File: config.mk
export PLATFORM = ihp-sg13g2
export DESIGN_NAME = seg7_scan_ctrl
export DESIGN_NICKNAME = d
export VERILOG_FILES = /design/src/rtl/seg7_scan_ctrl.sv
export SDC_FILE = /design/constraint.sdc
export NUM_CORES = 1
export LEC_CHECK = 0
export BUFFER_PORTS_ARGS = -buffer_cell sg13g2_buf_2
export CAP_MARGIN = 20
export CELL_PAD_IN_SITES_DETAIL_PLACEMENT = 0
export CELL_PAD_IN_SITES_GLOBAL_PLACEMENT = 1
export CORE_MARGIN = 18
export CORE_UTILIZATION = 30
export CTS_CLUSTER_DIAMETER = 40
export DETAILED_ROUTE_END_ITERATION = 10
export PLACE_DENSITY_LB_ADDON = 0.1
export SYNTH_ARGS = -nofsm -noshare
export SYNTH_HDL_FRONTEND = slang
export SYNTH_SLANG_ARGS = --single-unit
File: constraint.sdc
create_clock -name clk -period 2.2 [get_ports clk]
set_clock_uncertainty 0.2 [all_clocks]
set_input_delay 0.22 -clock clk [delete_from_list [all_inputs] [get_ports clk]]
set_output_delay 0.22 -clock clk [all_outputs]
set_load 0.01 [all_outputs]
File: src/rtl/seg7_scan_ctrl.sv
`default_nettype none
// ============================================================================
//  Module   : seg7_scan_ctrl
//  Purpose  : Time-multiplexed scan controller for an NDIG-digit common-anode
//             7-segment display. Drives one shared segment decoder one digit
//             at a time. Inserts an all-anodes-off gap before every digit so
//             the display does not ghost. Takes a snapshot of the digits and
//             dots once per frame so that a time update mid-frame never tears.
//  Ports    : clk      - system clock, rising edge
//             rst_n    - asynchronous active-low reset
//             en       - scan enable; low holds the display dark and
//                        restarts the scan
//             digits   - BCD codes, digit k = digits[4k+3:4k]
//             dots     - dot request per digit, bit k = digit k
//             lzb      - leading-zero blanking enable (used every cycle)
//             din_out  - code to the segment decoder, 4'hA = blank
//             dot_en   - dot enable to the segment decoder
//             an       - active-low digit anodes, at most one low
//             frame    - one-cycle pulse when the scan wraps to digit 0
//             idx      - index of the current digit
//  Revision : 1.0 - initial release
// ============================================================================
module seg7_scan_ctrl #(
  parameter int unsigned NDIG  = 4,
  parameter int unsigned DWELL = 50000,
  parameter int unsigned BLANK = 500
) (
  input  logic                    clk,
  input  logic                    rst_n,
  input  logic                    en,
  input  logic [4*NDIG-1:0]       digits,
  input  logic [NDIG-1:0]         dots,
  input  logic                    lzb,
  output logic [3:0]              din_out,
  output logic                    dot_en,
  output logic [NDIG-1:0]         an,
  output logic                    frame,
  output logic [$clog2(NDIG)-1:0] idx
);

  localparam int unsigned IDX_W   = $clog2(NDIG);
  localparam int unsigned CNT_MAX = (DWELL > BLANK) ? DWELL : BLANK;
  localparam int unsigned CNT_W   = (CNT_MAX > 1) ? $clog2(CNT_MAX) : 1;

  localparam logic [CNT_W-1:0] c_blank_last = CNT_W'(BLANK - 1);
  localparam logic [CNT_W-1:0] c_dwell_last = CNT_W'(DWELL - 1);
  localparam logic [IDX_W-1:0] c_idx_last   = IDX_W'(NDIG - 1);
  localparam logic [3:0]       c_blank_code = 4'hA;

  typedef enum logic [0:0] {
    ST_BLANKING = 1'b0,
    ST_SHOWING  = 1'b1
  } state_t;

  // Scan state
  state_t            state_q, state_d;
  logic [IDX_W-1:0]  idx_q, idx_d;
  logic [CNT_W-1:0]  cnt_q, cnt_d;
  logic [4*NDIG-1:0] snap_dig_q, snap_dig_d;
  logic [NDIG-1:0]   snap_dot_q, snap_dot_d;

  // Output registers
  logic              frame_q, frame_d;
  logic [NDIG-1:0]   an_q, an_d;
  logic [3:0]        din_q, din_d;
  logic              dot_q, dot_d;

  // Leading-zero bookkeeping, taken from the snapshot being loaded
  logic [NDIG-1:0]   dig_zero;
  logic [NDIG-1:0]   lz_blank;
  logic [3:0]        sel_dig;

  // --------------------------------------------------------------------------
  // Scan sequencing and snapshot
  // --------------------------------------------------------------------------
  always_comb begin
    state_d    = state_q;
    idx_d      = idx_q;
    cnt_d      = cnt_q;
    snap_dig_d = snap_dig_q;
    snap_dot_d = snap_dot_q;
    frame_d    = 1'b0;

    if (!en) begin
      state_d = ST_BLANKING;
      idx_d   = '0;
      cnt_d   = '0;
    end else begin
      // The frame starts with the blanking gap of digit 0. Capture the
      // snapshot there so the whole frame shows one consistent value.
      if (state_q == ST_BLANKING && idx_q == '0 && cnt_q == '0) begin
        snap_dig_d = digits;
        snap_dot_d = dots;
      end

      unique case (state_q)
        ST_BLANKING: begin
          if (cnt_q == c_blank_last) begin
            state_d = ST_SHOWING;
            cnt_d   = '0;
          end else begin
            cnt_d = cnt_q + CNT_W'(1);
          end
        end
        ST_SHOWING: begin
          if (cnt_q == c_dwell_last) begin
            state_d = ST_BLANKING;
            cnt_d   = '0;
            if (idx_q == c_idx_last) begin
              idx_d   = '0;
              frame_d = 1'b1;
            end else begin
              idx_d = idx_q + IDX_W'(1);
            end
          end else begin
            cnt_d = cnt_q + CNT_W'(1);
          end
        end
        default: begin
          state_d = ST_BLANKING;
          cnt_d   = '0;
        end
      endcase
    end
  end

  // --------------------------------------------------------------------------
  // Leading-zero detection on the next snapshot value
  // --------------------------------------------------------------------------
  generate
    for (genvar k = 0; k < NDIG; k++) begin : g_dig_zero
      assign dig_zero[k] = (snap_dig_d[4*k +: 4] == 4'h0);
    end
  endgenerate

  // lz_blank[k] is set when digit k and every digit above it are zero.
  // Digit 0 is never blanked, so a value of all zeros still shows "0".
  always_comb begin
    lz_blank         = '0;
    lz_blank[NDIG-1] = dig_zero[NDIG-1];
    for (int k = NDIG - 2; k >= 1; k--) begin
      lz_blank[k] = dig_zero[k] & lz_blank[k+1];
    end
    lz_blank[0] = 1'b0;
  end

  // --------------------------------------------------------------------------
  // Output decode, computed from next-state values so that the registered
  // outputs line up with the scan state they describe.
  // --------------------------------------------------------------------------
  always_comb begin
    an_d    = '1;
    sel_dig = 4'h0;
    din_d   = 4'h0;
    dot_d   = 1'b0;
    for (int k = 0; k < NDIG; k++) begin
      if (idx_d == IDX_W'(k)) begin
        sel_dig = snap_dig_d[4*k +: 4];
        dot_d   = snap_dot_d[k];
        // The digit code is shown during blanking too, so the decoder has
        // settled before the anode turns on.
        din_d   = (lzb && lz_blank[k]) ? c_blank_code : sel_dig;
        if (state_d == ST_SHOWING) begin
          an_d[k] = 1'b0;
        end
      end
    end
  end

  // --------------------------------------------------------------------------
  // Registers
  // --------------------------------------------------------------------------
  always_ff @(posedge clk or negedge rst_n) begin
    if (!rst_n) begin
      state_q    <= ST_BLANKING;
      idx_q      <= '0;
      cnt_q      <= '0;
      snap_dig_q <= '0;
      snap_dot_q <= '0;
      frame_q    <= 1'b0;
      an_q       <= '1;
      din_q      <= 4'h0;
      dot_q      <= 1'b0;
    end else begin
      state_q    <= state_d;
      idx_q      <= idx_d;
      cnt_q      <= cnt_d;
      snap_dig_q <= snap_dig_d;
      snap_dot_q <= snap_dot_d;
      frame_q    <= frame_d;
      an_q       <= an_d;
      din_q      <= din_d;
      dot_q      <= dot_d;
    end
  end

  assign din_out = din_q;
  assign dot_en  = dot_q;
  assign an      = an_q;
  assign frame   = frame_q;
  assign idx     = idx_q;

endmodule
`default_nettype wire

==> summary.txt, run 1 <==
Run
  – Max cap viols: 0

STA
  – Final number of setup-violating endpoints: 0
  – Max_slew headroom: about nine tenths
  – Final Hold Viols: 0
  – Final min period: 1.93 ns
  – Worst-Margin Slew: 0.283 ns
  – Worst setup margin: 0.269 ns
  – TNS Setup: 0 ns
  – Slew Limit Fails: 0
  – Fmax: approximately 0.52 GHz
  – Fin Hold WS: 0.114 ns
  – Max-fanout violation count: 0
  – Final period util: 87.8%
  – RSZ-0062 raised after global routing: false

Detailed routing
  – Final WL: 8380 um
  – Detailed-route vias per instance: between 5 and 6
  – DR WL Metal4: 28 um
  – Post-DRT Antenna Nets: 0
  – DR pass1 iterations: 4
  – Metal2 Wirelength: 4400 um
  – Drt wl/cell: approximately 27 um
  – Routed vias: 1810
  – # DRC: 0
  – Metal3 routed WL: between 3000 and 4000 um
  – Iteration-0 DRC count of the detailed router: 77

Synthesis
  – Synth cell count leaders: dfrbpq_1 (49), nor2_1 (21), mux2_1 (20)
  – #FFs+latches synth: 49
  – Synth Warn #: 1
  – Yosys cell types: 32
  – Synthesized area per cell: 19.7 sq um
  – Synth top area share: 53.7%
  – Sequential-to-total area share from yosys stat: 53.7%
  – Ys flop type: dfrbpq_1
  – Syn_nets: 251
  – Syn Std Cell Area: roughly 4500 sq um
  – Synth top area cells: dfrbpq_1 (54%), mux2_1 (8.1%), nor2_1 (3.4%)
  – Cells after Synth: 227
  – Synth area leader: dfrbpq_1
  – Most frequent cell after synthesis: dfrbpq_1

Clock network
  – CTS clk-pin slew, worst paths: 0.05 ns
  – Clock Latency Late Sink: 0.23 ns
  – Post CTS Setup Buffer Count: 0
  – Post-CTS Hold Buffers: 15
  – Post_cts resized: 0
  – CTS tree: built
  – CTS H-tree depth: 3
  – TritonCTS Buffers: 9
  – CTS sink cnt: 49
  – Root buffer cell: buf_4
  – Longest Clk Path Bufs: 2

Die
  – Tapcells: 0
  – Starting Density: a little under a third
  – Core ar.: 14700 sq um
  – Die Ht: 158 um
  – Total die area: 25000 sq um
  – Rows: 32
  – Die X: 158 um
  – I/O Pins: 36

Critical path
  – Crit-path cells: dlygate4sd3_1 > buf_2 > nor2b_1 > and2_1 > and4_1 > buf_4 > buf_1 > nor3_1 > a21oi_1 > o21ai_1 > o21ai_1
  – Critical path peak fanout: 8
  – Cell family with most CP delay: buffers and inverters
  – Arrival time worst endpoint: 1.84 ns
  – Slowest cell on crit path: dlygate4sd3_1
  – Worst Path Required: between 2 and 2.5 ns
  – Worst Setup Start Kind: primary input
  – Crit path buf inv count: 4
  – Max incr delay on CP: ~0.35 ns
  – Critical path class: primary input to register
  – Setup crit end kind: register
  – Most numerous cell on the critical path: o21ai_1

Global route
  – Antenna violations before repair: 0
  – Remaining Overflow, GRT: 0
  – Vias in the first global route: slightly below 2000
  – Largest net degree at the start of global routing: 9
  – Overall track demand over capacity in global routing: around 4.8%
  – First-pass GRT wire length: 12900 um

Place
  – Dpl hpwl: 6540 um
  – GP Congestion: 0.441
  – # port buffers: 35
  – Placed Cells: 272
  – Pre-CTS setup slack: around 0.38 ns

Layout
  – # nets final: 329
  – Cell Count, Final, Fillers Out: 310
  – Share of cells above drive strength 1: 18.1%
  – Syn-to-layout area delta: 17.9%
  – Filler Cell Count: roughly 970
  – Finished Core Util: 35.9%
  – ANT cells: 0

Power and ir drop
  – P_leak: 609 nW
  – Power per cell area: 377 nW/um^2
  – Peak supply drop: between 0.007 and 0.008 V

Run status
  – Status: finished clean

Hold path
  – Worst min path class: primary input to register
per-layer routing:
| layer | up-vias | track usage [%] | share of wire, % |
|---|---|---|---|
| Metal4 | 0 | 0 | 0.33 |
| Metal3 | 11 | 8.25 | 47 |
| Metal2 | 802 | 11.1 | 53 |
| Metal1 | 997 | - | - |
| Metal5 | - | 0 | 0 |
report_power, final:
group	switching [mW]	internal [mW]	total, mW
Sequential	0.0322	1.35	1.38
Clock	0.202	0.160	0.363
Combinational	0.101	0.145	0.246
logic make-up (layout without fill, tap and decap cells):
kind of cell,Yosys count,after routing,share of synthesized area (%)
mux,25,25,10.3
flops,49,49,53.7
xor+xnor,17,17,5.52
simple gates,105,105,21.8
buf+inv,15,98,5.03
compound gates,16,16,3.61
cell type report:
| type | count | area (sq um) | share of cell area (%) |
|---|---|---|---|
| inverter | 7 | 39.9 | 0.757 |
| clock buffer | 9 | 131 | 2.48 |
| clock inverter | 7 | 38.1 | 0.723 |
| sequential | 49 | 2400 | 45.5 |
| timing repair buffer | 75 | 816 | 15.5 |
| multi-input combinational | 163 | 1850 | 35.0 |
sequential cells by signal, indices dropped and copies added, names as in the netlist:
register / count
an: 4
cnt_q: 16
din_out: 4
dot_en: 1
frame: 1
idx: 2
snap_dig_q: 16
snap_dot_q: 4
state_q: 1
cell usage in the layout (no fill, tap or decap), types with 4 or more instances in the layout:
cell and count:
nor3_1 9, inv_1 13, and3_1 6, xor2_1 9, nand2_1 18, o21ai_1 4, a21oi_1 6, nand4_1 6
nor2b_1 5, and2_1 9, mux2_1 20, nor2_1 21, buf_2 36, nand3_1 13, buf_4 10, dfrbpq_1 49
a22oi_1 4, buf_1 16, dlygate4sd3_1 22, mux2_2 5, xnor2_1 8, nor4_1 6
path summary, 6_finish.rpt:
check	to	from	slack (ns)	depth (start not counted)
max	din_out[1]	en	0.27	11
min	din_out[1]	lzb	0.11	4
max reg2reg	din_out[1]	cnt_q[10]	0.38	9
min reg2reg	snap_dot_q[0]	snap_dot_q[0]	0.13	1
max in group asynchronous	cnt_q[9]	rst_n	0.87	4
min in group asynchronous	snap_dig_q[5]	rst_n	0.38	2
tightest hold or removal path, delay by kind of cell:
family	cells	cell delay (ns)
AO/OA/AOI/OAI	2	0.14
buffers and inverters	1	0.07
AND/OR/NAND/NOR	1	0.09
metrics by stage:
stage	total power [mW]	instance area (sq um)
floorplan	1.55	4470
global placement	1.63	4740
detailed placement	1.62	4740
CTS	2.00	5160
global route	2.07	5270
finish	1.99	5270
Note: power is estimated with default switching activity, not from simulation.
==> inputs of run 2 (changes only) <==
Clock period 2.2 ns to 2.4 ns, I/O delays scaled along.
==> run 2 against run 1 <==
Against the previous run:
- worst setup slack better by 0.26 ns
- wire length is 1.6% lower
- combinational power is 11% lower
- via count is 1.9% lower
- register-to-register slack better by 0.14 ns
- flip-flop and latch count stayed put
- non-clock buffer count is 12 lower
- count of clock-buffer cells in the layout stayed put
- sequential share of layout area is 1.4 points higher
- critical endpoint is now din_out[3]
- largest power group unchanged
- highest routed layer unchanged
==> summary.txt, run 2 (same netlist as run 1, synthesis figures left out) <==
Clock network
  – Post_cts resized: 0
  – CTS sink cnt: 49
  – Root buffer cell: buf_4
  – Clock Latency Late Sink: 0.24 ns
  – CTS H-tree depth: 3
  – TritonCTS Buffers: 9
  – CTS clk-pin slew, worst paths: 0.05 ns
  – CTS tree: built
  – Longest Clk Path Bufs: 2

Global route
  – Overall track demand over capacity in global routing: under 10%
  – Remaining Overflow, GRT: 0
  – Vias in the first global route: around 2000
  – First-pass GRT wire length: roughly 13000 um
  – Largest net degree at the start of global routing: 9
  – Antenna violations before repair: 0

Critical path
  – Arrival time worst endpoint: 1.79 ns
  – Slowest cell on crit path: and4_1
  – Setup crit end kind: register
  – Worst Path Required: 2.31 ns
  – Critical path class: register to register
  – Worst Setup Start Kind: register
  – Crit-path cells: or2_1 > nor4_2 > and4_1 > buf_1 > mux2_2 > nor2b_1 > o21ai_1 > nand3_1
  – Max incr delay on CP: 0.31 ns
  – Critical path peak fanout: 7

STA
  – Final period util: around 80%
  – Max_slew headroom: around 87%
  – Fmax: approximately 0.53 GHz
  – TNS Setup: 0 ns
  – Max-fanout violation count: 0
  – Slew Limit Fails: 0
  – Final number of setup-violating endpoints: 0
  – Worst-Margin Slew: 0.315 ns
  – Final Hold Viols: 0
  – Final min period: 1.88 ns
  – RSZ-0062 raised after global routing: false

Power and ir drop
  – Switching Fraction: approximately 17%
  – Power per cell area: 355 nW/um^2
  – Clock Power Share: 18.4%
  – Sequential power share: 69.6%
  – P_leak: 622 nW
  – Peak supply drop: approximately 0.005 V
  – Total internal power: 1.51 mW
  – Share of power burned in combinational logic: 12.0%
  – Switching pwr: 0.310 mW

Die
  – Die Ht: 158 um
  – Tapcells: 0
  – I/O Pins: 36
  – Die X: 158 um
  – Core ar.: 14700 sq um
  – Starting Density: 30.4%
  – Total die area: 25000 sq um
  – Rows: 32

Place
  – # port buffers: 35
  – Dpl hpwl: 6450 um
  – GP Congestion: around 0.44
  – Placed instance area: 4730 sq um

Detailed routing
  – Final WL: about 8200 um
  – DR WL Metal4: 9 um
  – Iteration-0 DRC count of the detailed router: 89
  – Detailed-route vias per instance: 5.96
  – Routed vias: ~1800
  – DR pass1 iterations: 4
  – Drt wl/cell: between 20 and 30 um
  – Metal3 routed WL: 3820 um
  – # DRC: 0
  – Metal2 Wirelength: 4420 um
  – Post-DRT Antenna Nets: 0

Layout
  – ANT cells: 0
  – Most frequent cells in the layout: dfrbpq_1 (49), buf_2 (36), nor2_1 (21), mux2_1 (20), nand2_1 (18)
  – Largest regs: cnt_q: 16 flops, snap_dig_q: 16 flops
  – Commonest non-fill, non-tap cell in the layout: dfrbpq_1
  – # nets final: 317
  – Syn-to-layout area delta: 14.3%
  – Share of cells above drive strength 1: 18.8%
  – Fin area: 5110 sq um
  – Finished Core Util: a little over a third

Run status
  – Status: finished clean

Hold path
  – Worst min path class: primary input to register

Run
  – Max cap viols: 0
[run 2: cell types whose count changed in the layout (fill, tap and decap cells not counted)]
cell,delta
buf_4,-1
buf_8,+1
buf_1,-3
dlygate4sd3_1,-9
[run 2: per-stage QoR]
stage / hold WS, ns / instances / setup slack, ns / power (mW)
6_report: 0.0196 / 298 / 0.525 / 1.82
5_1_grt: 0.000289 / 298 / 0.355 / 1.90
4_1_cts: 0.000374 / 289 / 0.495 / 1.83
3_5_place_dp: 0.114 / 269 / 0.521 / 1.49
3_3_place_gp: 0.114 / 269 / 0.553 / 1.49
2_1_floorplan: 0.0956 / 227 / 0.854 / 1.42
[run 2: power groups by stage]
stage	Sequential [mW]	Combinational [mW]	Clock, mW
2_1_floorplan	1.28	0.144	0
3_5_place_dp	1.28	0.209	0
3_3_place_gp	1.28	0.211	0
6_report	1.26	0.218	0.335
4_1_cts	1.26	0.214	0.353
5_1_grt	1.27	0.244	0.380
[run 2: per-layer routing]
layer / vias to the layer above / share of wire [%] / track usage [%]
Metal4: 0 / 0.11 / 0
Metal2: 807 / 54 / 11.5
Metal3: 6 / 46 / 7.93
Metal5: - / 0 / 0
Metal1: 963 / - / -
[run 2: path summary, 6_finish.rpt]
path	start	end	slack, ns	depth (start not counted)
max in group asynchronous	rst_n	an[0]	0.99	5
hold / removal	dots[3]	snap_dot_q[3]	0.02	2
hold reg to reg	snap_dot_q[2]	snap_dot_q[2]	0.13	1
min in group asynchronous	rst_n	snap_dig_q[5]	0.37	2
setup reg to reg	cnt_q[10]	din_out[3]	0.52	8
setup / recovery	cnt_q[10]	din_out[3]	0.52	8
[run 2: area by class of cell]
class,count,area (sq um)
multi-input cells,163,1850
flip-flops and latches,49,2400
repair buffers,63,657
clock buffers,9,131
clock inverters,7,38.1
inverters,7,39.9
fillers,950,9580
[run 2: worst max-delay path, delay by kind of cell (launching register included)]
family          cells  cell delay (ns)
buf+inv             1             0.23
flops               1             0.21
simple gates        5             0.81
compound gates      1             0.08
mux                 1             0.23
[run 2: what timing repair did]
action,in CTS,in global routing
endpoints found under the hold margin,4,9
setup buffers,0,0
hold buffers,4,9
==> inputs of run 3 (changes only) <==
Clock period 2.4 ns to 1.8 ns, I/O delays scaled along.
==> run 3 against run 2 <==
Against the previous run:
- maximum frequency increased by 10%
- utilization rose by 1.9 points
- hold slack improved by 0.069 ns
- wire length increased by 2.8%
- largest power group unchanged
- non-clock buffer count up 22
- register-to-register slack got worse by 0.43 ns
==> summary.txt, run 3 (same netlist as run 1, synthesis figures left out) <==
Global route
  – Vias in the first global route: 2069
  – Overall track demand over capacity in global routing: 4.96%
  – Largest net degree at the start of global routing: 9
  – First-pass GRT wire length: 13800 um
  – Antenna violations before repair: 0
  – Remaining Overflow, GRT: 0

Die
  – Rows: 32
  – Die Ht: 158 um
  – Starting Density: 30.4%
  – Tapcells: 0
  – Die X: around 160 um
  – Total die area: 25000 sq um
  – I/O Pins: 36
  – Core ar.: 14700 sq um

Place
  – GP Congestion: 0.437
  – # port buffers: 35
  – Dpl hpwl: 6730 um
  – Pre-CTS setup slack: 0.105 ns

Detailed routing
  – Final WL: 8480 um
  – # DRC: 0
  – Post-DRT Antenna Nets: 0
  – Iteration-0 DRC count of the detailed router: 61
  – DR pass1 iterations: 4
  – Detailed-route vias per instance: just under 6
  – Drt wl/cell: ~27 um
  – Routed vias: 1873

STA
  – Final number of setup-violating endpoints: 0
  – Fmax: 0.586 GHz
  – RSZ-0062 raised after global routing: false
  – Worst setup margin: 0.0949 ns
  – TNS Setup: 0 ns
  – Final min period: roughly 1.7 ns
  – Final period util: 94.7%
  – Final Hold Viols: 0
  – Slew Limit Fails: 0
  – Max-fanout violation count: 0
  – Worst-Margin Slew: between 0.2 and 0.25 ns
  – Max_slew headroom: around 91%

Critical path
  – Worst Setup Start Kind: register
  – Crit-path cells: nor4_1 > and2_1 > and4_2 > buf_4 > buf_2 > mux2_1 > mux2_1 > nand2_1 > nand3_1
  – Critical path peak fanout: 8
  – Critical path class: register to register
  – Cell family with most CP delay: simple AND/OR/NAND/NOR gates
  – Reg2Reg Capture Point: dot_en
  – Reg2reg setup slack: roughly 0.095 ns
  – Setup crit end kind: register
  – Slowest cell on crit path: dfrbpq_1
  – Arrival time worst endpoint: 1.62 ns
  – Max incr delay on CP: 0.22 ns
  – Worst Path Required: 1.71 ns
  – Most numerous cell on the critical path: mux2_1
  – Crit path buf inv count: 2
  – Register-to-Register Path Depth: 9
  – Reg2reg start: cnt_q[3]

Clock network
  – CTS tree: built
  – CTS H-tree depth: 3
  – TritonCTS Buffers: 9
  – Longest Clk Path Bufs: 2
  – CTS clk-pin slew, worst paths: 0.05 ns
  – CTS sink cnt: about 50
  – Post CTS Setup Buffer Count: 0
  – Root buffer cell: buf_4
  – Clock Latency Late Sink: 0.23 ns

Power and ir drop
  – Power per cell area: 452 nW/um^2
  – Peak supply drop: 0.00451 V
  – P_leak: 605 nW

Layout
  – ANT cells: 0
  – Commonest non-fill, non-tap cell in the layout: dfrbpq_1
  – Filler Cell Count: 950
  – Share of cells above drive strength 1: 19.7%
  – Finished Core Util: a little under two fifths
  – Syn-to-layout area delta: 20.6%
  – Largest regs: cnt_q: 16 flops, snap_dig_q: 16 flops
  – Most frequent cells in the layout: dfrbpq_1 (48), buf_2 (38), dlygate4sd3_1 (22), buf_1 (22), nor2_1 (21)
  – # nets final: 339

Hold path
  – Hold Path Sink: din_out[1]
  – Worst min path class: primary input to register
  – Hold Crit Depth: 4
  – Hold_sp: lzb

Run
  – Max cap viols: 0

Run status
  – Status: finished clean
[run 3: timing repair]
| action | 4_1_cts | 5_1_grt |
|---|---|---|
| resized for setup | 0 | 6 |
| hold buffers | 22 | 0 |
| endpoints found under the hold margin | 25 | 0 |
| endpoints found under the setup margin | 0 | 3 |
[run 3: layer usage]
metal	track usage [%]	routed length, um	up-vias
Metal1	-	-	1009
Metal5	0	0	-
Metal3	7.97	3880	15
Metal4	0	140	0
Metal2	12.3	4460	849
[run 3: worst max-delay path by stage]
stage | startpoint | to | cells after the start
4_1_cts | cnt_q[3] | dot_en | 9
3_3_place_gp | cnt_q[3] | din_out[2] | 8
5_1_grt | cnt_q[10] | din_out[1] | 10
6_report | cnt_q[3] | dot_en | 9
3_5_place_dp | cnt_q[3] | dot_en | 9
2_1_floorplan | cnt_q[10] | din_out[0] | 9
[run 3: through the flow]
stage               hold slack (ns)  power, mW  std cells  cell area (sq um)
detailed placement            0.114       1.99        282               4830
finish                       0.0887       2.44        320               5400
global route                  0.106       2.54        320               5400
floorplan                    0.0770       1.89        227               4470
global placement              0.115       2.00        282               4830
CTS                          0.0645       2.46        320               5360
[run 3: area by class of cell]
type / count / area (sq um) / area share, %
clock buffers: 9 / 131 / 2.42
clock inverters: 7 / 38.1 / 0.706
inverters: 7 / 39.9 / 0.740
multi-input cells: 163 / 1860 / 34.5
flip-flops and latches: 49 / 2400 / 44.5
repair buffers: 85 / 925 / 17.1
[run 3: where the power goes]
| part | switching [mW] | internal, mW |
|---|---|---|
| logic | 0.125 | 0.187 |
| registers | 0.0412 | 1.65 |
| clock network | 0.241 | 0.196 |
[run 3: tightest hold or removal path: cells and delay by family]
family	cells	cell delay [ns]
buf+inv	1	0.07
compound gates	2	0.14
simple gates	1	0.10
